This design was run with a modified .lib file in place of the original IHP SG13G2 PDK's. Gate delays, capacitances and power were changed (see the excerpt below), so these are not the results of the original IHP SG13G2. The PDK's .lef, .gds and wire RC files are unchanged.

**src/rtl/reorder_buffer.sv**
```systemverilog
// Circular in-order commit queue: allocates an entry per issued instruction, collects
// ALU/LSB results, retires in program order and flushes the pipeline on a mispredict.
module reorder_buffer #(
    parameter int CAP     = 16,
    parameter int IDX_BIT = 4
) (
    input  logic               clk_in,
    input  logic               rst_in,
    input  logic               rdy_in,

    input  logic               inst_req,
    input  logic [4:0]         inst_rd,
    input  logic               inst_is_branch,
    input  logic               inst_is_store,
    input  logic               inst_pred_taken,
    input  logic [31:0]        inst_alt_pc,
    output logic [IDX_BIT-1:0] tail_id,
    output logic               full,

    input  logic               rs_ready,
    input  logic [IDX_BIT-1:0] rs_rob_id,
    input  logic [31:0]        rs_result,
    input  logic               lsb_ready,
    input  logic [IDX_BIT-1:0] lsb_rob_id,
    input  logic [31:0]        lsb_result,

    input  logic [IDX_BIT-1:0] qry1_id,
    input  logic [IDX_BIT-1:0] qry2_id,
    output logic               qry1_ready,
    output logic               qry2_ready,
    output logic [31:0]        qry1_val,
    output logic [31:0]        qry2_val,

    output logic               cdb_req,
    output logic [IDX_BIT-1:0] cdb_rob_id,
    output logic [31:0]        cdb_val,
    output logic [4:0]         cdb_rd,
    output logic               store_commit,
    output logic               clear,
    output logic [31:0]        clear_pc
);

    localparam int CNT_W = IDX_BIT + 1;

    // Control state
    logic [IDX_BIT-1:0] head_q, head_d;
    logic [IDX_BIT-1:0] tail_q, tail_d;
    logic [CNT_W-1:0]   count_q, count_d;
    logic               busy_q  [CAP];
    logic               busy_d  [CAP];
    logic               ready_q [CAP];
    logic               ready_d [CAP];

    // Entry payload
    logic [4:0]         rd_q        [CAP];
    logic [4:0]         rd_d        [CAP];
    logic               is_branch_q [CAP];
    logic               is_branch_d [CAP];
    logic               is_store_q  [CAP];
    logic               is_store_d  [CAP];
    logic               pred_q      [CAP];
    logic               pred_d      [CAP];
    logic [31:0]        alt_pc_q    [CAP];
    logic [31:0]        alt_pc_d    [CAP];
    logic [31:0]        val_q       [CAP];
    logic [31:0]        val_d       [CAP];

    // Registered outputs
    logic               full_q, full_d;
    logic               cdb_req_q, cdb_req_d;
    logic [IDX_BIT-1:0] cdb_rob_id_q, cdb_rob_id_d;
    logic [31:0]        cdb_val_q, cdb_val_d;
    logic [4:0]         cdb_rd_q, cdb_rd_d;
    logic               store_commit_q, store_commit_d;
    logic               clear_q, clear_d;
    logic [31:0]        clear_pc_q, clear_pc_d;

    logic               take_issue;
    logic               take_rs;
    logic               take_lsb;
    logic               head_commit;
    logic               head_mispredict;

    // The cycle after a flush (clear_q=1) drops every incoming request.
    always_comb begin
        take_issue      = rdy_in && !clear_q && inst_req;
        take_rs         = rdy_in && !clear_q && rs_ready  && busy_q[rs_rob_id];
        take_lsb        = rdy_in && !clear_q && lsb_ready && busy_q[lsb_rob_id];
        head_commit     = rdy_in && busy_q[head_q] && ready_q[head_q];
        head_mispredict = head_commit && is_branch_q[head_q]
                          && (val_q[head_q][0] != pred_q[head_q]);
    end

    always_comb begin
        head_d         = head_q;
        tail_d         = tail_q;
        count_d        = count_q;
        busy_d         = busy_q;
        ready_d        = ready_q;
        rd_d           = rd_q;
        is_branch_d    = is_branch_q;
        is_store_d     = is_store_q;
        pred_d         = pred_q;
        alt_pc_d       = alt_pc_q;
        val_d          = val_q;
        full_d         = full_q;
        cdb_req_d      = 1'b0;
        cdb_rob_id_d   = cdb_rob_id_q;
        cdb_val_d      = cdb_val_q;
        cdb_rd_d       = cdb_rd_q;
        store_commit_d = 1'b0;
        clear_d        = 1'b0;
        clear_pc_d     = clear_pc_q;

        // lsb first so rs wins when both target the same id
        if (take_lsb) begin
            ready_d[lsb_rob_id] = 1'b1;
            val_d[lsb_rob_id]   = lsb_result;
        end
        if (take_rs) begin
            ready_d[rs_rob_id] = 1'b1;
            val_d[rs_rob_id]   = rs_result;
        end

        if (head_commit) begin
            busy_d[head_q] = 1'b0;
            head_d         = head_q + IDX_BIT'(1);
            if (head_mispredict) begin
                clear_d    = 1'b1;
                clear_pc_d = alt_pc_q[head_q];
            end else if (is_store_q[head_q]) begin
                store_commit_d = 1'b1;
            end else if (!is_branch_q[head_q]) begin
                cdb_req_d    = 1'b1;
                cdb_rob_id_d = head_q;
                cdb_val_d    = val_q[head_q];
                cdb_rd_d     = rd_q[head_q];
            end
        end

        if (take_issue) begin
            busy_d[tail_q]      = 1'b1;
            ready_d[tail_q]     = 1'b0;
            rd_d[tail_q]        = inst_rd;
            is_branch_d[tail_q] = inst_is_branch;
            is_store_d[tail_q]  = inst_is_store;
            pred_d[tail_q]      = inst_pred_taken;
            alt_pc_d[tail_q]    = inst_alt_pc;
            tail_d              = tail_q + IDX_BIT'(1);
        end

        count_d = count_q + CNT_W'(take_issue) - CNT_W'(head_commit);

        // A mispredict discards everything younger, including a same-cycle issue.
        if (head_mispredict) begin
            head_d  = '0;
            tail_d  = '0;
            count_d = '0;
            for (int i = 0; i < CAP; i++) begin
                busy_d[i] = 1'b0;
            end
        end

        // Two-slot threshold leaves room for an issue already in flight.
        if (rdy_in) begin
            full_d = (count_d >= CNT_W'(CAP - 2));
        end
    end

    always_ff @(posedge clk_in) begin
        if (rst_in) begin
            head_q         <= '0;
            tail_q         <= '0;
            count_q        <= '0;
            full_q         <= 1'b0;
            cdb_req_q      <= 1'b0;
            cdb_rob_id_q   <= '0;
            cdb_val_q      <= '0;
            cdb_rd_q       <= '0;
            store_commit_q <= 1'b0;
            clear_q        <= 1'b0;
            clear_pc_q     <= '0;
            for (int i = 0; i < CAP; i++) begin
                busy_q[i]  <= 1'b0;
                ready_q[i] <= 1'b0;
            end
        end else begin
            head_q         <= head_d;
            tail_q         <= tail_d;
            count_q        <= count_d;
            full_q         <= full_d;
            cdb_req_q      <= cdb_req_d;
            cdb_rob_id_q   <= cdb_rob_id_d;
            cdb_val_q      <= cdb_val_d;
            cdb_rd_q       <= cdb_rd_d;
            store_commit_q <= store_commit_d;
            clear_q        <= clear_d;
            clear_pc_q     <= clear_pc_d;
            busy_q         <= busy_d;
            ready_q        <= ready_d;
        end
    end

    // Payload is only meaningful while busy, so it needs no reset.
    always_ff @(posedge clk_in) begin
        rd_q        <= rd_d;
        is_branch_q <= is_branch_d;
        is_store_q  <= is_store_d;
        pred_q      <= pred_d;
        alt_pc_q    <= alt_pc_d;
        val_q       <= val_d;
    end

    // Operand lookup with same-cycle writeback forwarding.
    always_comb begin
        qry1_ready = busy_q[qry1_id] && ready_q[qry1_id];
        qry1_val   = val_q[qry1_id];
        if (lsb_ready && lsb_rob_id == qry1_id) begin
            qry1_ready = 1'b1;
            qry1_val   = lsb_result;
        end
        if (rs_ready && rs_rob_id == qry1_id) begin
            qry1_ready = 1'b1;
            qry1_val   = rs_result;
        end

        qry2_ready = busy_q[qry2_id] && ready_q[qry2_id];
        qry2_val   = val_q[qry2_id];
        if (lsb_ready && lsb_rob_id == qry2_id) begin
            qry2_ready = 1'b1;
            qry2_val   = lsb_result;
        end
        if (rs_ready && rs_rob_id == qry2_id) begin
            qry2_ready = 1'b1;
            qry2_val   = rs_result;
        end
    end

    assign tail_id      = tail_q;
    assign full         = full_q;
    assign cdb_req      = cdb_req_q;
    assign cdb_rob_id   = cdb_rob_id_q;
    assign cdb_val      = cdb_val_q;
    assign cdb_rd       = cdb_rd_q;
    assign store_commit = store_commit_q;
    assign clear        = clear_q;
    assign clear_pc     = clear_pc_q;

endmodule

```
**config.mk**
```make
export PLATFORM = ihp-sg13g2
export DESIGN_NAME = reorder_buffer
export DESIGN_NICKNAME = d
export VERILOG_FILES = /design/src/rtl/reorder_buffer.sv
export SDC_FILE = /design/constraint.sdc
export NUM_CORES = 2
export LEC_CHECK = 0
export BUFFER_PORTS_ARGS = -buffer_cell sg13g2_buf_4
export CAP_MARGIN = 5
export CELL_PAD_IN_SITES_DETAIL_PLACEMENT = 0
export CELL_PAD_IN_SITES_GLOBAL_PLACEMENT = 2
export CORE_ASPECT_RATIO = 0.9
export CORE_MARGIN = 35
export CORE_UTILIZATION = 25
export DETAILED_ROUTE_END_ITERATION = 12
export LIB_FILES = /design/modified/sg13g2_stdcell_typ_1p20V_25C.lib
export PLACE_DENSITY_LB_ADDON = 0.1
export SLEW_MARGIN = 20
export SYNTH_ARGS = -nofsm -noshare
export SYNTH_HDL_FRONTEND = slang
export SYNTH_SLANG_ARGS = --single-unit
```
**constraint.sdc**
```tcl
create_clock -name clk_in -period 1.25 [get_ports clk_in]
set_input_delay 0.0625 -clock clk_in [delete_from_list [all_inputs] [get_ports clk_in]]
set_output_delay 0.0625 -clock clk_in [all_outputs]
set_load 0.02 [all_outputs]
```
**ihp-sg13g2_excerpts/config.mk**
```make
# Excerpt of ihp-sg13g2/config.mk
# The design's config.mk overrides what is set with ?=.
export DONT_USE_CELLS += \
sg13g2_lgcp_1 \
sg13g2_sighold \
sg13g2_slgcp_1 \
sg13g2_dfrbp_2
export CORE_MARGIN ?= 17.5
export PLACE_DENSITY ?= 0.65
export MIN_ROUTING_LAYER    ?= Metal2
export MAX_ROUTING_LAYER    ?= Metal5
```
**ihp-sg13g2_excerpts/tech.lef**
```lef
# Excerpt of ihp-sg13g2/lef/sg13g2_tech.lef
LAYER Metal1
  TYPE ROUTING ;
  DIRECTION HORIZONTAL ;
  PITCH 0.42 ;
  WIDTH 0.16 ;
END Metal1
LAYER Metal2
  TYPE ROUTING ;
  DIRECTION VERTICAL ;
  PITCH 0.48 ;
  WIDTH 0.20 ;
END Metal2
LAYER Metal3
  TYPE ROUTING ;
  DIRECTION HORIZONTAL ;
  PITCH 0.42 ;
  WIDTH 0.20 ;
END Metal3
LAYER Metal4
  TYPE ROUTING ;
  DIRECTION VERTICAL ;
  PITCH 0.48 ;
  WIDTH 0.20 ;
END Metal4
LAYER Metal5
  TYPE ROUTING ;
  DIRECTION HORIZONTAL ;
  PITCH 0.42 ;
  WIDTH 0.20 ;
END Metal5
# Excerpt of ihp-sg13g2/lef/sg13g2_stdcell.lef
SITE CoreSite
  CLASS CORE ;
  SIZE 0.48 BY 3.78 ;
END CoreSite
```
**ihp-sg13g2_excerpts/setRC.tcl**
```tcl
# Excerpt of ihp-sg13g2/setRC.tcl
# kohm/um and pF/um, for estimates until the routed wires are extracted.
set_layer_rc -layer Metal2 -resistance 2.53519E-03 -capacitance 1.69121E-04
set_layer_rc -layer Metal3 -resistance 1.54329E-03 -capacitance 1.82832E-04
set_layer_rc -layer Metal4 -resistance 6.31424E-04 -capacitance 1.66454E-04
set_layer_rc -layer Metal5 -resistance 6.84051E-04 -capacitance 8.57431E-05
set_wire_rc -signal -resistance 2.07259E-03 -capacitance 1.73072E-04
set_wire_rc -clock -resistance 2.48603E-03 -capacitance 1.44812E-04
```
**ihp-sg13g2_excerpts/modified/cells.lib**
```liberty
/* modified .lib (not the original values) */
/* Excerpt of the modified library that the flow read. Cells: for some kinds of gate, the type with
   the most instances after synthesis. Some cells of the worst setup path after layout are included.
   Some of that path's arcs have their delay table, with only the index points near the path's slews
   and loads. Of an arc's conditions, only those that set its delay on the path are kept. The other
   tables are samples, cut to their first index points. Everything else is left out. */
/* /design/modified/sg13g2_stdcell_typ_1p20V_25C.lib (modified) */
library (sg13g2_stdcell_typ_1p20V_25C) {
  delay_model : table_lookup;
  capacitive_load_unit (1,pf);
  leakage_power_unit : "1pW";
  time_unit : "1ns";
  voltage_unit : "1V";
  input_threshold_pct_fall : 50;
  input_threshold_pct_rise : 50;
  nom_voltage : 1.2;
  output_threshold_pct_fall : 50;
  output_threshold_pct_rise : 50;
  slew_lower_threshold_pct_fall : 20;
  slew_lower_threshold_pct_rise : 20;
  slew_upper_threshold_pct_fall : 80;
  slew_upper_threshold_pct_rise : 80;
  power_lut_template (POWER_7x7ds1) {
    variable_1 : input_transition_time;
    variable_2 : total_output_net_capacitance;
  }
  lu_table_template (TIMING_DELAY_7x7ds1) {
    variable_1 : input_net_transition;
    variable_2 : total_output_net_capacitance;
  }
  power_lut_template (passive_POWER_7x1ds1) {
    variable_1 : input_transition_time;
  }
  cell (sg13g2_a21oi_1) {
    area : 9.072;
    cell_leakage_power : 81.2787;
    pin (Y) {
      direction : "output";
      function : "!((A1*A2)+B1)";
      max_capacitance : 0.3;
      timing () {
        related_pin : "A1";
        timing_sense : negative_unate;
        timing_type : combinational;
        cell_rise (TIMING_DELAY_7x7ds1) {
          index_1 ("0.0186, 0.0966");
          index_2 ("0.001, 0.0234");
          values ( \
            "0.0408119, 0.155472", \
            "0.0632036, 0.183711" \
          );
        }
      }
      internal_power () {
        related_pin : "B1";
        rise_power (POWER_7x7ds1) {
          index_1 ("0.0186, 0.0966, 0.174");
          index_2 ("0.001, 0.0234");
          values ( \
            "0.00268983, 0.00322651", \
            "0.00261853, 0.00292801", \
            "0.00280324, 0.0028362" \
          );
        }
      }
    }
    pin (A1) {
      direction : "input";
      capacitance : 0.00319476;
      rise_capacitance : 0.00316508;
      fall_capacitance : 0.00322444;
    }
    pin (A2) {
      direction : "input";
      capacitance : 0.00323246;
      rise_capacitance : 0.00328157;
      fall_capacitance : 0.00318335;
    }
    pin (B1) {
      direction : "input";
      capacitance : 0.00305099;
      rise_capacitance : 0.00312573;
      fall_capacitance : 0.00297626;
    }
  }
  cell (sg13g2_and2_1) {
    area : 9.072;
    cell_leakage_power : 71.5572;
    pin (X) {
      direction : "output";
      function : "(A*B)";
      max_capacitance : 0.3;
    }
    pin (A) {
      direction : "input";
      capacitance : 0.00259341;
      rise_capacitance : 0.00259526;
      fall_capacitance : 0.00259155;
    }
    pin (B) {
      direction : "input";
      capacitance : 0.00258684;
      rise_capacitance : 0.00264129;
      fall_capacitance : 0.00253239;
    }
  }
  cell (sg13g2_and2_2) {
    area : 10.8864;
    pin (X) {
      direction : "output";
      function : "(A*B)";
      max_capacitance : 0.6;
      timing () {
        related_pin : "B";
        timing_sense : positive_unate;
        timing_type : combinational;
        cell_rise (TIMING_DELAY_7x7ds1) {
          index_1 ("0.0186, 0.0966, 0.174");
          index_2 ("0.0468, 0.078");
          values ( \
            "0.0985308, 0.124948", \
            "0.119117, 0.145566", \
            "0.134943, 0.161422" \
          );
        }
      }
    }
    pin (A) {
      direction : "input";
      capacitance : 0.00258941;
      rise_capacitance : 0.00259349;
      fall_capacitance : 0.00258532;
    }
    pin (B) {
      direction : "input";
      capacitance : 0.00260428;
      rise_capacitance : 0.00266364;
      fall_capacitance : 0.00254493;
    }
  }
  cell (sg13g2_buf_1) {
    area : 7.2576;
    cell_leakage_power : 63.9839;
    pin (X) {
      direction : "output";
      function : "A";
      max_capacitance : 0.3;
      timing () {
        related_pin : "A";
        timing_sense : positive_unate;
        timing_type : combinational;
        cell_rise (TIMING_DELAY_7x7ds1) {
          index_1 ("0.0186, 0.0966");
          index_2 ("0.001, 0.0234, 0.039");
          values ( \
            "0.0323056, 0.0749548, 0.103279", \
            "0.0539333, 0.0969982, 0.125369" \
          );
        }
      }
    }
    pin (A) {
      direction : "input";
      capacitance : 0.0026029;
      rise_capacitance : 0.00263664;
      fall_capacitance : 0.00256916;
    }
  }
  cell (sg13g2_dfrbpq_1) {
    area : 48.9888;
    cell_leakage_power : 347.151;
    pin (Q) {
      direction : "output";
      function : "IQ";
      max_capacitance : 0.3;
    }
    pin (CLK) {
      direction : "input";
      capacitance : 0.00232653;
      rise_capacitance : 0.00249425;
      fall_capacitance : 0.00213085;
      internal_power () {
        rise_power (passive_POWER_7x1ds1) {
          index_1 ("0.0186, 0.0966");
          values ( \
            "0.013698, 0.013219" \
          );
        }
      }
    }
    pin (D) {
      direction : "input";
      capacitance : 0.00119248;
      rise_capacitance : 0.00118401;
      fall_capacitance : 0.00120096;
    }
    pin (RESET_B) {
      direction : "input";
      capacitance : 0.00427279;
      rise_capacitance : 0.00428114;
      fall_capacitance : 0.00426584;
    }
    ff (IQ,IQN) {
      clear : "RESET_B'";
      clocked_on : "CLK";
      next_state : "D";
    }
  }
  cell (sg13g2_dfrbpq_2) {
    area : 50.8032;
    pin (Q) {
      direction : "output";
      function : "IQ";
      max_capacitance : 0.6;
      timing () {
        related_pin : "CLK";
        timing_sense : non_unate;
        timing_type : rising_edge;
        cell_rise (TIMING_DELAY_7x7ds1) {
          index_1 ("0.0186, 0.0966");
          index_2 ("0.001, 0.0468");
          values ( \
            "0.0870891, 0.124407", \
            "0.106615, 0.143928" \
          );
        }
      }
    }
    pin (CLK) {
      direction : "input";
      capacitance : 0.00233441;
      rise_capacitance : 0.00250242;
      fall_capacitance : 0.0021384;
    }
    pin (D) {
      direction : "input";
      capacitance : 0.00119556;
      rise_capacitance : 0.0011872;
      fall_capacitance : 0.00120392;
    }
    pin (RESET_B) {
      direction : "input";
      capacitance : 0.0043098;
      rise_capacitance : 0.00431851;
      fall_capacitance : 0.00430256;
    }
    ff (IQ,IQN) {
      clear : "RESET_B'";
      clocked_on : "CLK";
      next_state : "D";
    }
  }
  cell (sg13g2_inv_1) {
    area : 5.4432;
    cell_leakage_power : 57.9629;
    pin (Y) {
      direction : "output";
      function : "!(A)";
      max_capacitance : 0.3;
      timing () {
        related_pin : "A";
        timing_sense : negative_unate;
        timing_type : combinational;
        cell_rise (TIMING_DELAY_7x7ds1) {
          index_1 ("0.0186, 0.0966, 0.174");
          index_2 ("0.001, 0.0234");
          values ( \
            "0.0189195, 0.0781051", \
            "0.0366467, 0.117189", \
            "0.0455026, 0.148148" \
          );
        }
      }
    }
    pin (A) {
      direction : "input";
      capacitance : 0.00289612;
      rise_capacitance : 0.00294839;
      fall_capacitance : 0.00284387;
    }
  }
  cell (sg13g2_mux4_1) {
    area : 38.1024;
    cell_leakage_power : 451.026;
    pin (X) {
      direction : "output";
      function : "(A0*(!S0*!S1))+(A1*(S0*!S1))+(A2*(!S0*S1))+(A3*(S0*S1))";
      max_capacitance : 0.3;
      timing () {
        related_pin : "S1";
        timing_sense : negative_unate;
        timing_type : combinational;
        when : "(A0 * !A2 * !S0)";
        cell_fall (TIMING_DELAY_7x7ds1) {
          index_1 ("0.0186, 0.0966, 0.174");
          index_2 ("0.001, 0.0234");
          values ( \
            "0.0656177, 0.114512", \
            "0.0864736, 0.134601", \
            "0.0997191, 0.147563" \
          );
        }
      }
      internal_power () {
        related_pin : "S1";
        rise_power (POWER_7x7ds1) {
          index_1 ("0.0186, 0.0966");
          index_2 ("0.001, 0.0234, 0.039");
          values ( \
            "0.00736211, 0.00765831, 0.00770356", \
            "0.00765257, 0.00801135, 0.00803491" \
          );
        }
      }
    }
    pin (A0) {
      direction : "input";
      capacitance : 0.00283805;
      rise_capacitance : 0.0028824;
      fall_capacitance : 0.0027937;
    }
    pin (A1) {
      direction : "input";
      capacitance : 0.00281493;
      rise_capacitance : 0.00285656;
      fall_capacitance : 0.00277332;
    }
    pin (A2) {
      direction : "input";
      capacitance : 0.00283667;
      rise_capacitance : 0.00287926;
      fall_capacitance : 0.00279409;
    }
    pin (A3) {
      direction : "input";
      capacitance : 0.00289967;
      rise_capacitance : 0.00294106;
      fall_capacitance : 0.00285826;
    }
    pin (S0) {
      direction : "input";
      capacitance : 0.00841376;
      rise_capacitance : 0.0100273;
      fall_capacitance : 0.00680024;
    }
    pin (S1) {
      direction : "input";
      capacitance : 0.00511841;
      rise_capacitance : 0.00517477;
      fall_capacitance : 0.00506206;
    }
  }
  cell (sg13g2_nand2_1) {
    area : 7.2576;
    cell_leakage_power : 49.5598;
    pin (Y) {
      direction : "output";
      function : "!(A*B)";
      max_capacitance : 0.3;
      timing () {
        related_pin : "A";
        timing_sense : negative_unate;
        timing_type : combinational;
        cell_fall (TIMING_DELAY_7x7ds1) {
          index_1 ("0.0186, 0.0966");
          index_2 ("0.001, 0.0234, 0.039");
          values ( \
            "0.0217075, 0.0893822, 0.135276", \
            "0.0381105, 0.119231, 0.165727" \
          );
        }
      }
    }
    pin (A) {
      direction : "input";
      capacitance : 0.00251076;
      rise_capacitance : 0.00254705;
      fall_capacitance : 0.00247447;
    }
    pin (B) {
      direction : "input";
      capacitance : 0.00259096;
      rise_capacitance : 0.00269355;
      fall_capacitance : 0.00248837;
    }
  }
  cell (sg13g2_nor2_2) {
    area : 10.8864;
    pin (Y) {
      direction : "output";
      function : "!(A+B)";
      max_capacitance : 0.3;
      timing () {
        related_pin : "B";
        timing_sense : negative_unate;
        timing_type : combinational;
        cell_rise (TIMING_DELAY_7x7ds1) {
          index_1 ("0.0186, 0.0966, 0.174");
          index_2 ("0.001, 0.0234");
          values ( \
            "0.0254699, 0.0814401", \
            "0.0422996, 0.109258", \
            "0.0509597, 0.132523" \
          );
        }
      }
    }
    pin (A) {
      direction : "input";
      capacitance : 0.00603545;
      rise_capacitance : 0.0059879;
      fall_capacitance : 0.006083;
    }
    pin (B) {
      direction : "input";
      capacitance : 0.00582849;
      rise_capacitance : 0.00598116;
      fall_capacitance : 0.00567581;
    }
  }
  cell (sg13g2_nor2b_1) {
    area : 9.072;
    cell_leakage_power : 78.1548;
    pin (Y) {
      direction : "output";
      function : "!(A+!B_N)";
      max_capacitance : 0.3;
    }
    pin (A) {
      direction : "input";
      capacitance : 0.00304042;
      rise_capacitance : 0.00311728;
      fall_capacitance : 0.00296356;
    }
    pin (B_N) {
      direction : "input";
      capacitance : 0.00235657;
      rise_capacitance : 0.00238798;
      fall_capacitance : 0.00232517;
    }
  }
  cell (sg13g2_o21ai_1) {
    area : 9.072;
    cell_leakage_power : 74.7176;
    pin (Y) {
      direction : "output";
      function : "!((A1+A2)*B1)";
      max_capacitance : 0.3;
      timing () {
        related_pin : "A1";
        timing_sense : negative_unate;
        timing_type : combinational;
        cell_rise (TIMING_DELAY_7x7ds1) {
          index_1 ("0.0186, 0.0966");
          index_2 ("0.001, 0.0234");
          values ( \
            "0.0487943, 0.163248", \
            "0.0696043, 0.186903" \
          );
        }
      }
    }
    pin (A1) {
      direction : "input";
      capacitance : 0.003911;
      rise_capacitance : 0.00401845;
      fall_capacitance : 0.00380355;
    }
    pin (A2) {
      direction : "input";
      capacitance : 0.0038751;
      rise_capacitance : 0.00409195;
      fall_capacitance : 0.00365825;
    }
    pin (B1) {
      direction : "input";
      capacitance : 0.00372317;
      rise_capacitance : 0.00382756;
      fall_capacitance : 0.00361878;
    }
  }
  cell (sg13g2_or2_1) {
    area : 9.072;
    cell_leakage_power : 73.5328;
    pin (X) {
      direction : "output";
      function : "(A+B)";
      max_capacitance : 0.3;
      timing () {
        related_pin : "A";
        timing_sense : positive_unate;
        timing_type : combinational;
        cell_rise (TIMING_DELAY_7x7ds1) {
          index_1 ("0.0186, 0.0966");
          index_2 ("0.001, 0.0234");
          values ( \
            "0.035511, 0.0770748", \
            "0.0589242, 0.100818" \
          );
        }
      }
    }
    pin (A) {
      direction : "input";
      capacitance : 0.00202437;
      rise_capacitance : 0.00201663;
      fall_capacitance : 0.00203212;
    }
    pin (B) {
      direction : "input";
      capacitance : 0.00188364;
      rise_capacitance : 0.00192615;
      fall_capacitance : 0.00184112;
    }
  }
  cell (sg13g2_tiehi) {
    area : 7.2576;
    cell_leakage_power : 41.2269;
    pin (L_HI) {
      direction : "output";
      function : "1";
    }
  }
  cell (sg13g2_xnor2_1) {
    area : 14.5152;
    cell_leakage_power : 167.5;
    pin (Y) {
      direction : "output";
      function : "!(A^B)";
      max_capacitance : 0.3;
      timing () {
        related_pin : "A";
        timing_sense : non_unate;
        timing_type : combinational;
        cell_rise (TIMING_DELAY_7x7ds1) {
          index_1 ("0.0186, 0.0966");
          index_2 ("0.001, 0.0234");
          values ( \
            "0.0359014, 0.123034", \
            "0.0540789, 0.144265" \
          );
        }
      }
    }
    pin (A) {
      direction : "input";
      capacitance : 0.00550935;
      rise_capacitance : 0.00554188;
      fall_capacitance : 0.00547683;
    }
    pin (B) {
      direction : "input";
      capacitance : 0.00498654;
      rise_capacitance : 0.00500742;
      fall_capacitance : 0.00496567;
    }
  }
}
```
# results with the modified .lib
## Yosys cells after proc, flatten, opt, wreduce, memory -nomap -nowiden

Index checks and enable logic that the tools add are counted.

- Order comparisons: 11
- Bitwise gates (word level): 17
- Mux-type cells: 90
- Reductions and logical operators: 27
- Eq/ne operators: 5
- Add/sub/neg operators: 4

Operators with widths:

| operator | count |
|---|---|
| $bwmux 512 | 3 |
| $mux 512 | 2 |
| $bmux 32 s4 | 4 |
| $mux 32 | 15 |
| $demux 32 s4 | 3 |
| $bwmux 80 | 1 |
| $mux 16 | 5 |
| $bwmux 16 | 3 |
| $or 16x16->16 | 3 |
| $bmux 1 s4 | 11 |
| $mux 1 | 33 |
| $and 16x16->16 | 2 |
| $not 16->16 | 2 |
| $ge 5x5->1 const B | 6 |
| $not 4->5 | 6 |
| $bmux 5 s4 | 1 |
| $demux 5 s4 | 1 |
| $logic_and 1x1->1 | 20 |
| $lt 5x1->1 const B | 4 |
| $mux 5 | 4 |
| $demux 1 s4 | 4 |
| $eq 4x4->1 | 4 |
| $add 4x1->4 const B | 2 |
| $add 5x1->5 | 1 |
| other kinds (10) | 14 |

- Output and inout bits: 147
- Input port bits: 126
- Logic and storage cells: 293
- Bits in registers: 1274

## Logic depth before layout (Yosys ltp)

- Word-level depth: 11
- Mapped depth: 15
- Mapped depth without buffers: 9

## Worst setup path after synthesis

OpenSTA, ideal clock, no wires.

- Path kind: register -> register
- Start point: reg head_q[1]
- End point: reg count_q[3]
- Cell stages (with the launch flop): 16
- Setup time: 0.061 ns
- Clock period less this slack: 1.016 ns
- Buffers on the path: 6
- Arrival: 0.955 ns
- Path slack: 0.234 ns
- Data required time: 1.189 ns
- Cell sequence: dfrbpq_1 > buf_4 > mux4_1 > o21ai_1 > inv_1 > a221oi_1 > nor2b_1 > buf_4 > and3_2 > buf_8 > inv_4 > buf_16 > nand2_2 > buf_8 > buf_16 > nor2_2

- Longest elaborated chain between the ends: 9
- Elaborated cells on any way between the ends: 23
- Those cells by class: 1 x add/sub; 1 x eq/ne; 16 x mux; 1 x bitwise; 4 x reduce/logical

RTL lines:

| what | RTL line | source |
|---|---|---|
| start, declared | 46 | `logic [IDX_BIT-1:0] head_q, head_d;` |
| start signal, assigned | 172 | `head_q <= '0;` |
| start signal, assigned | 188 | `head_q <= head_d;` |
| $not 4->5 (implied by the code) * | 89, 90, 91 |  |
| branches (longest 7 deep; another with $sub 5x1->5) | -- |  |
| $mux 5 * | 155 | `if (head_mispredict) begin` |
| end signal, assigned | 190 | `count_q <= count_d;` |
| end, declared | 48 | `logic [CNT_W-1:0] count_q, count_d;` |

Every way passes the cells marked *. The select of a mux whose other input is x is not followed.
A chain may end at the register's enable or synchronous reset.

## Final worst setup path

- Start point: reg head_q[1]
- End point: reg cdb_val_q[13], in the netlist cdb_val[13]

- Longest elaborated chain between the ends: 10
- Elaborated cells on any way between the ends: 28
- Those cells by class: 1 x eq/ne; 18 x mux; 4 x bitwise; 5 x reduce/logical

RTL lines:

| what | RTL line | source |
|---|---|---|
| $not 4->5 (implied by the code) * | -- |  |
| $bmux 1 s4 | 89 | `head_commit = rdy_in && busy_q[head_q] && ready_q[head_q];` |
| $mux 1 (implied by the code) (2 in a row) | 89 |  |
| $logic_and 1x1->1 (2 in a row) | 89 |  |
| $logic_and 1x1->1 | 90 | `head_mispredict = head_commit && is_branch_q[head_q]` |
| $logic_and 1x1->1 | 91 | `&& (val_q[head_q][0] != pred_q[head_q]);` |
| $not 1->1 (no source line) | -- |  |
| $reduce_and 4->1 (no source line) | -- |  |
| end signal, assigned | 194 | `cdb_val_q <= cdb_val_d;` |
| end, declared | 72 | `logic [31:0] cdb_val_q, cdb_val_d;` |

Every way passes the cells marked *; elsewhere a longest branch is shown, timed or not. The select of a mux whose other input is x is not followed.

## Cells and area after synthesis, for the excerpt's cell types

Instances and area:

| library cell | count | total area (µm²) |
|---|---|---|
| dfrbpq_1 | 1274 | 62411.7 |
| nand2_1 | 781 | 5668.2 |
| mux4_1 | 689 | 26252.6 |
| a21oi_1 | 667 | 6051.0 |
| o21ai_1 | 609 | 5524.8 |
| nor2b_1 | 564 | 5116.6 |
| buf_1 | 401 | 2910.3 |
| nor2_2 | 33 | 359.3 |
| inv_1 | 21 | 114.3 |
| and2_1 | 16 | 145.2 |
| xnor2_1 | 15 | 217.7 |
| or2_1 | 3 | 27.2 |
| tiehi | 1 | 7.3 |
| types not in the excerpt (24) | 1238 | 18987.7 |
| all cells | 6312 | 133793.9 |

## Worst setup path after layout, arc by arc

Extracted parasitics: loads include the wires, and delays are computed at the effective capacitance, not at the whole load.

- Path kind: register -> register
- Clock arrival at the launching flip-flop: 0.2622 ns

Arc by arc:

| library cell | timing arc | edge in and out | input wire delay (ns) | input slew (ns) | fanout | load (pF) | arc delay (ns) | output arrival (ns) |
|---|---|---|---|---|---|---|---|---|
| dfrbpq_2 | CLK -> Q | rise -> rise | 0.0000 | 0.0156 | 5 | 0.0401 | 0.1179 | 0.3801 |
| buf_1 | A -> X | rise -> rise | 0.0002 | 0.0475 | 2 | 0.0108 | 0.0589 | 0.4393 |
| buf_4 | A -> X | rise -> rise | 0.0002 | 0.0343 | 8 | 0.0622 | 0.0822 | 0.5217 |
| buf_2 | A -> X | rise -> rise | 0.0015 | 0.0503 | 3 | 0.0150 | 0.0604 | 0.5836 |
| buf_4 | A -> X | rise -> rise | 0.0001 | 0.0272 | 6 | 0.0461 | 0.0726 | 0.6562 |
| mux4_1 | S1 -> X | rise -> fall | 0.0005 | 0.0394 | 1 | 0.0044 | 0.0785 | 0.7352 |
| mux4_1 | A0 -> X | fall -> fall | 0.0000 | 0.0255 | 2 | 0.0138 | 0.1270 | 0.8622 |
| nor2_2 | B -> Y | fall -> rise | 0.0002 | 0.0440 | 2 | 0.0190 | 0.0787 | 0.9411 |
| and2_2 | B -> X | rise -> rise | 0.0005 | 0.0789 | 2 | 0.0518 | 0.1178 | 1.0594 |
| buf_4 | A -> X | rise -> rise | 0.0019 | 0.0696 | 5 | 0.0721 | 0.0985 | 1.1598 |
| buf_4 | A -> X | rise -> rise | 0.0065 | 0.0588 | 7 | 0.0567 | 0.0878 | 1.2540 |
| nand2_1 | A -> Y | rise -> fall | 0.0042 | 0.0477 | 1 | 0.0080 | 0.0504 | 1.3086 |
| a21oi_1 | A1 -> Y | fall -> rise | 0.0001 | 0.0428 | 1 | 0.0027 | 0.0565 | 1.3652 |

- Arrival: 1.3652 ns
- Data required time: 1.4528 ns
- Path slack: 0.0876 ns

# results with the modified .lib
==> impl.org <==
** Layout
- In the final layout, the share of cells above drive strength 1 is 0.151.
- After routing the design area is 166,000 sq um.
- Area Overhead vs Synth :: 24.0%
- Number of nets in the layout :: 8,853

** Detailed routing
- Routed wire length on Metal3 :: 194,000 microns
- Vias :: 54,100
- Number of design-rule violations left by the first detailed-router iteration :: 2,240
- Total Wirelength :: 409,000 microns
- In the routed layout, each cell is associated on average with a via count of 6.20.
- Iteration count of the initial detailed-routing pass :: 5
- The detailed router put a total of 211,000 microns of wire on Metal2.
- For this run, design rule violations remaining after detail routing come to 0.
- Metal4 WL post-DR :: 3230 microns
- Average detailed-routed wire length per instance :: 46.9 microns
- Number of antenna-violating nets in the routed design :: 0

** Die
- In this run the horizontal extent of the chip is 841 microns.
- Chip Height :: 764 microns
- I/O pin count :: 273
- In this run the core area contains 182 standard-cell rows.
- Area of the die :: 643,000 sq um
- In this run the standard cell core region covers 530,000 sq um.
- Number of well taps :: 0
- Starting density of the core :: 0.252

** Timing
- The max-fanout violation count is 2.
- Of the available clock period, the critical path in the final layout requires 0.930.
- Setup violations remaining at the end of the flow were counted as 0.
- Setup repair after global routing missed its margin :: true
- Achievable clock frequency :: 860 MHz
- The final number of hold-violating endpoints came to 0.
- Post-route clock skew :: 12.0 ps
- Transition time of the tightest slew-check pin :: 376 ps
- Counting I/O delays and the setup requirement, the final critical path takes 1160 ps.
- Headroom to the max-slew limit came out at 0.850.
- The total count of max-transition violations in the final report came to 0.
- Total negative setup slack :: 0 ps

** Placed design
- Instance area after placement :: 153,000 sq um
- The congestion estimate from routability-driven global placement came to 0.484.
- Detailed placer's ending HPWL :: 319,000 microns
- During placement, the flow inserted port buffers numbering 272.

** Yosys
- By area the synthesized netlist is led by dfrbpq_1, mux4_1, mux2_1, a21oi_1, nand2_1.
- By count the netlist is led by dfrbpq_1, nand2_1, mux4_1.
- Among all flip-flop cells after synthesis, the most frequent one is dfrbpq_1.
- Cell count after synthesis :: 6,312
- The mapped netlist covers 134,000 sq um.
- Counting distinct cell types in the post-synthesis netlist gives 37.
- Proportion of netlist area held by the largest area contributor :: 0.466
- dfrbpq_1 takes more of the synthesized area than any other cell.
- Part of the Yosys area used for sequential elements :: 0.466
- A synthesized cell averages 21.2 sq um.
- Yosys instantiated no cell more often than dfrbpq_1.
- Total of warnings raised by yosys :: 1
- After synthesis the netlist holds a flip-flop and latch count of 1,274.

** Global routing
- Entering global routing, the biggest net connects 9 pins.
- Summed over all layers, the global routing overflow is 0.
- The initial antenna violation count is 20.
- Overall global routing resource usage :: 0.0792
- The number of global-route vias before repair was 58,200.
- First-pass GRT wire length :: 558,000 microns

** Clocking
- After clock tree synthesis, the clock-pin slew on the worst setup and hold paths is 20 ps.
- Counting along the longest clock path gives a buffer depth of 4.
- Skew-Pair Late Insertion Delay :: 270 ps
- For this design, the sink count on the clock tree is 1,274.
- CTS tree :: done
- CTS built an H-tree with a depth of 5.
- Number of buffers created by CTS :: 201
- CTS Root Buffer Type :: buf_16

** Setup path
- Critical path buffer and inverter count :: 6
- The slowest stage of the critical path belongs to the cell mux4_1.
- Most common cell type on the critical path :: buf_4
- In this run the worst path has a maximum fanout of 8.
- Critical path type :: reg -> reg
- The worst setup path is captured at a flip-flop.
- Critical register-to-register path startpoint :: head_q[1]$_SDFFE_PP0P_
- Delay contributed by the slowest stage of the critical path :: 130 ps
- Crit path cell chain :: buf_1 -> buf_4 -> buf_2 -> buf_4 -> mux4_1 -> mux4_1 -> nor2_2 -> and2_2 -> buf_4 -> buf_4 -> nand2_1 -> a21oi_1
- Required time worst endpoint :: 1450 ps
- Tracing the worst setup path back leads to its startpoint at head_q[1]$_SDFFE_PP0P_.
- The kind of cell with the highest combined delay along the critical path is buffers and inverters.
- The worst setup path is launched from a flip-flop.
- Data arrives at the worst endpoint at 1370 ps.

** Flow run
- # Max-Cap Violations :: 0

** Power and ir drop
- In this run the static leakage power is 16,900 nW.
- The worst-case IR drop observed on VDD is 17.9 mV.
- For this design the ratio of total power to cell area is 731 nW/um^2.

** Hold path
- Type of the most critical hold path :: in -> reg
- The startpoint identified for the worst hold timing path is rs_rob_id[1].

** Run status
- Status :: finished with violations
- Failing checks :: max-fanout violations
-- stage by stage --
| stage | total power, mW | hold slack, ps | instances | util | setup WS, ps |
|---|---|---|---|---|---|
| after floorplan | 75.9 | 150 | 7585 | - | 234 |
| after global placement | 78.1 | 164 | 8344 | 0.289 | -143 |
| after detailed placement | 78.1 | 164 | 8344 | 0.289 | -142 |
| after CTS | 122 | 1.58 | 8718 | 0.312 | -48.7 |
| after global routing | 124 | 11.0 | 8726 | 0.313 | -76.1 |
| final | 121 | 161 | 8728 | 0.313 | 87.6 |
-- sequential cells by signal (all words and copies together), names as in the netlist --
signal,flops
ready_q,16
store_commit,1
is_store_q,16
head_q,4
cdb_rd,5
full,1
pred_q,16
tail_id,4
cdb_rob_id,4
alt_pc_q,512
clear,1
is_branch_q,16
val_q,512
cdb_req,1
count_q,5
clear_pc,32
busy_q,16
rd_q,80
cdb_val,32
-- report_power, final --
part / internal [mW] / switching [mW]
sequential: 71.0 / 0.629
clock: 29.4 / 13.7
combinational: 3.64 / 2.85
-- area by class of cell --
| type | count | area [sq um] |
|---|---|---|
| repair buffers | 1734 | 21300 |
| clock inverters | 1 | 10.9 |
| clock buffers | 201 | 9120 |
| flip-flops and latches | 1274 | 62500 |
| inverters | 24 | 140 |
| fillers | 34000 | 364000 |
| diodes | 2 | 10.9 |
| multi-input cells | 4218 | 63500 |
| tie cells | 1274 | 9250 |
-- metal layers --
| metal | track usage | part of all wire | up-vias |
|---|---|---|---|
| Metal5 | 0 | 0.00046 | - |
| Metal4 | 0.000394 | 0.0079 | 26 |
| Metal3 | 0.139 | 0.48 | 425 |
| Metal2 | 0.180 | 0.52 | 25600 |
| Metal1 | - | - | 28100 |
-- kinds of logic after synthesis --
| kind of cell | after synthesis | synth area share |
|---|---|---|
| muxes | 1353 | 0.286 |
| buffers and inverters | 819 | 0.0607 |
| DFF | 1274 | 0.466 |
| and+or+nand+nor | 1543 | 0.0950 |
| xor gates and xnor gates | 29 | 0.00315 |
| AOI/OAI and AO/OA | 1293 | 0.0884 |
| other | 1 | 0.0000542 |
-- what timing repair did --
action / 4_1_cts / 5_1_grt
hold buffers: 145 / 0
setup buffers: 31 / 11
hold endpoints to repair: 1152 / 0
gates resized for setup: 83 / 124
endpoints found under the setup margin: 230 / 295
pin swaps: 27 / 35
-- final timing paths --
path	end	cells past startpoint	slack, ps
hold / removal	val_q[441]$_DFF_P_	7	160
setup / recovery	cdb_val[13]$_SDFFE_PP0P_	12	90
setup reg to reg	cdb_val[13]$_SDFFE_PP0P_	12	90
hold reg to reg	alt_pc_q[345]$_DFFE_PP_	1	170
-- placed cells by master, fill, tap and decap left out, types with 4 or more instances in the layout --
| cell type | Yosys | routed |
|---|---|---|
| a21oi_1 | 667 | 644 |
| a21oi_2 | 15 | 38 |
| and2_1 | 16 | 15 |
| buf_1 | 401 | 667 |
| buf_16 | 2 | 209 |
| buf_2 | 238 | 292 |
| buf_4 | 90 | 396 |
| buf_8 | 64 | 226 |
| dfrbpq_1 | 1274 | 1199 |
| dfrbpq_2 | 0 | 75 |
| dlygate4sd3_1 | 0 | 145 |
| inv_1 | 21 | 21 |
| mux2_1 | 664 | 664 |
| mux4_1 | 689 | 689 |
| nand2_1 | 781 | 773 |
| nand2_2 | 1 | 9 |
| nand2b_1 | 31 | 31 |
| nand3_1 | 19 | 19 |
| nor2_1 | 32 | 24 |
| nor2_2 | 33 | 41 |
| nor2b_1 | 564 | 553 |
| nor2b_2 | 1 | 12 |
| nor3_1 | 33 | 33 |
| nor3_2 | 10 | 10 |
| nor4_2 | 0 | 4 |
| o21ai_1 | 609 | 609 |
| tiehi | 1 | 1274 |
| xnor2_1 | 15 | 15 |
| xor2_1 | 14 | 14 |
-- tightest hold or removal path: stages --
cell     delay [ps]
buf_4            50
buf_1            80
nand2_2          40
nor3_2           40
buf_8            70
nand2_1          30
o21ai_1          30
No activity file was read; power rests on OpenSTA's default activity.
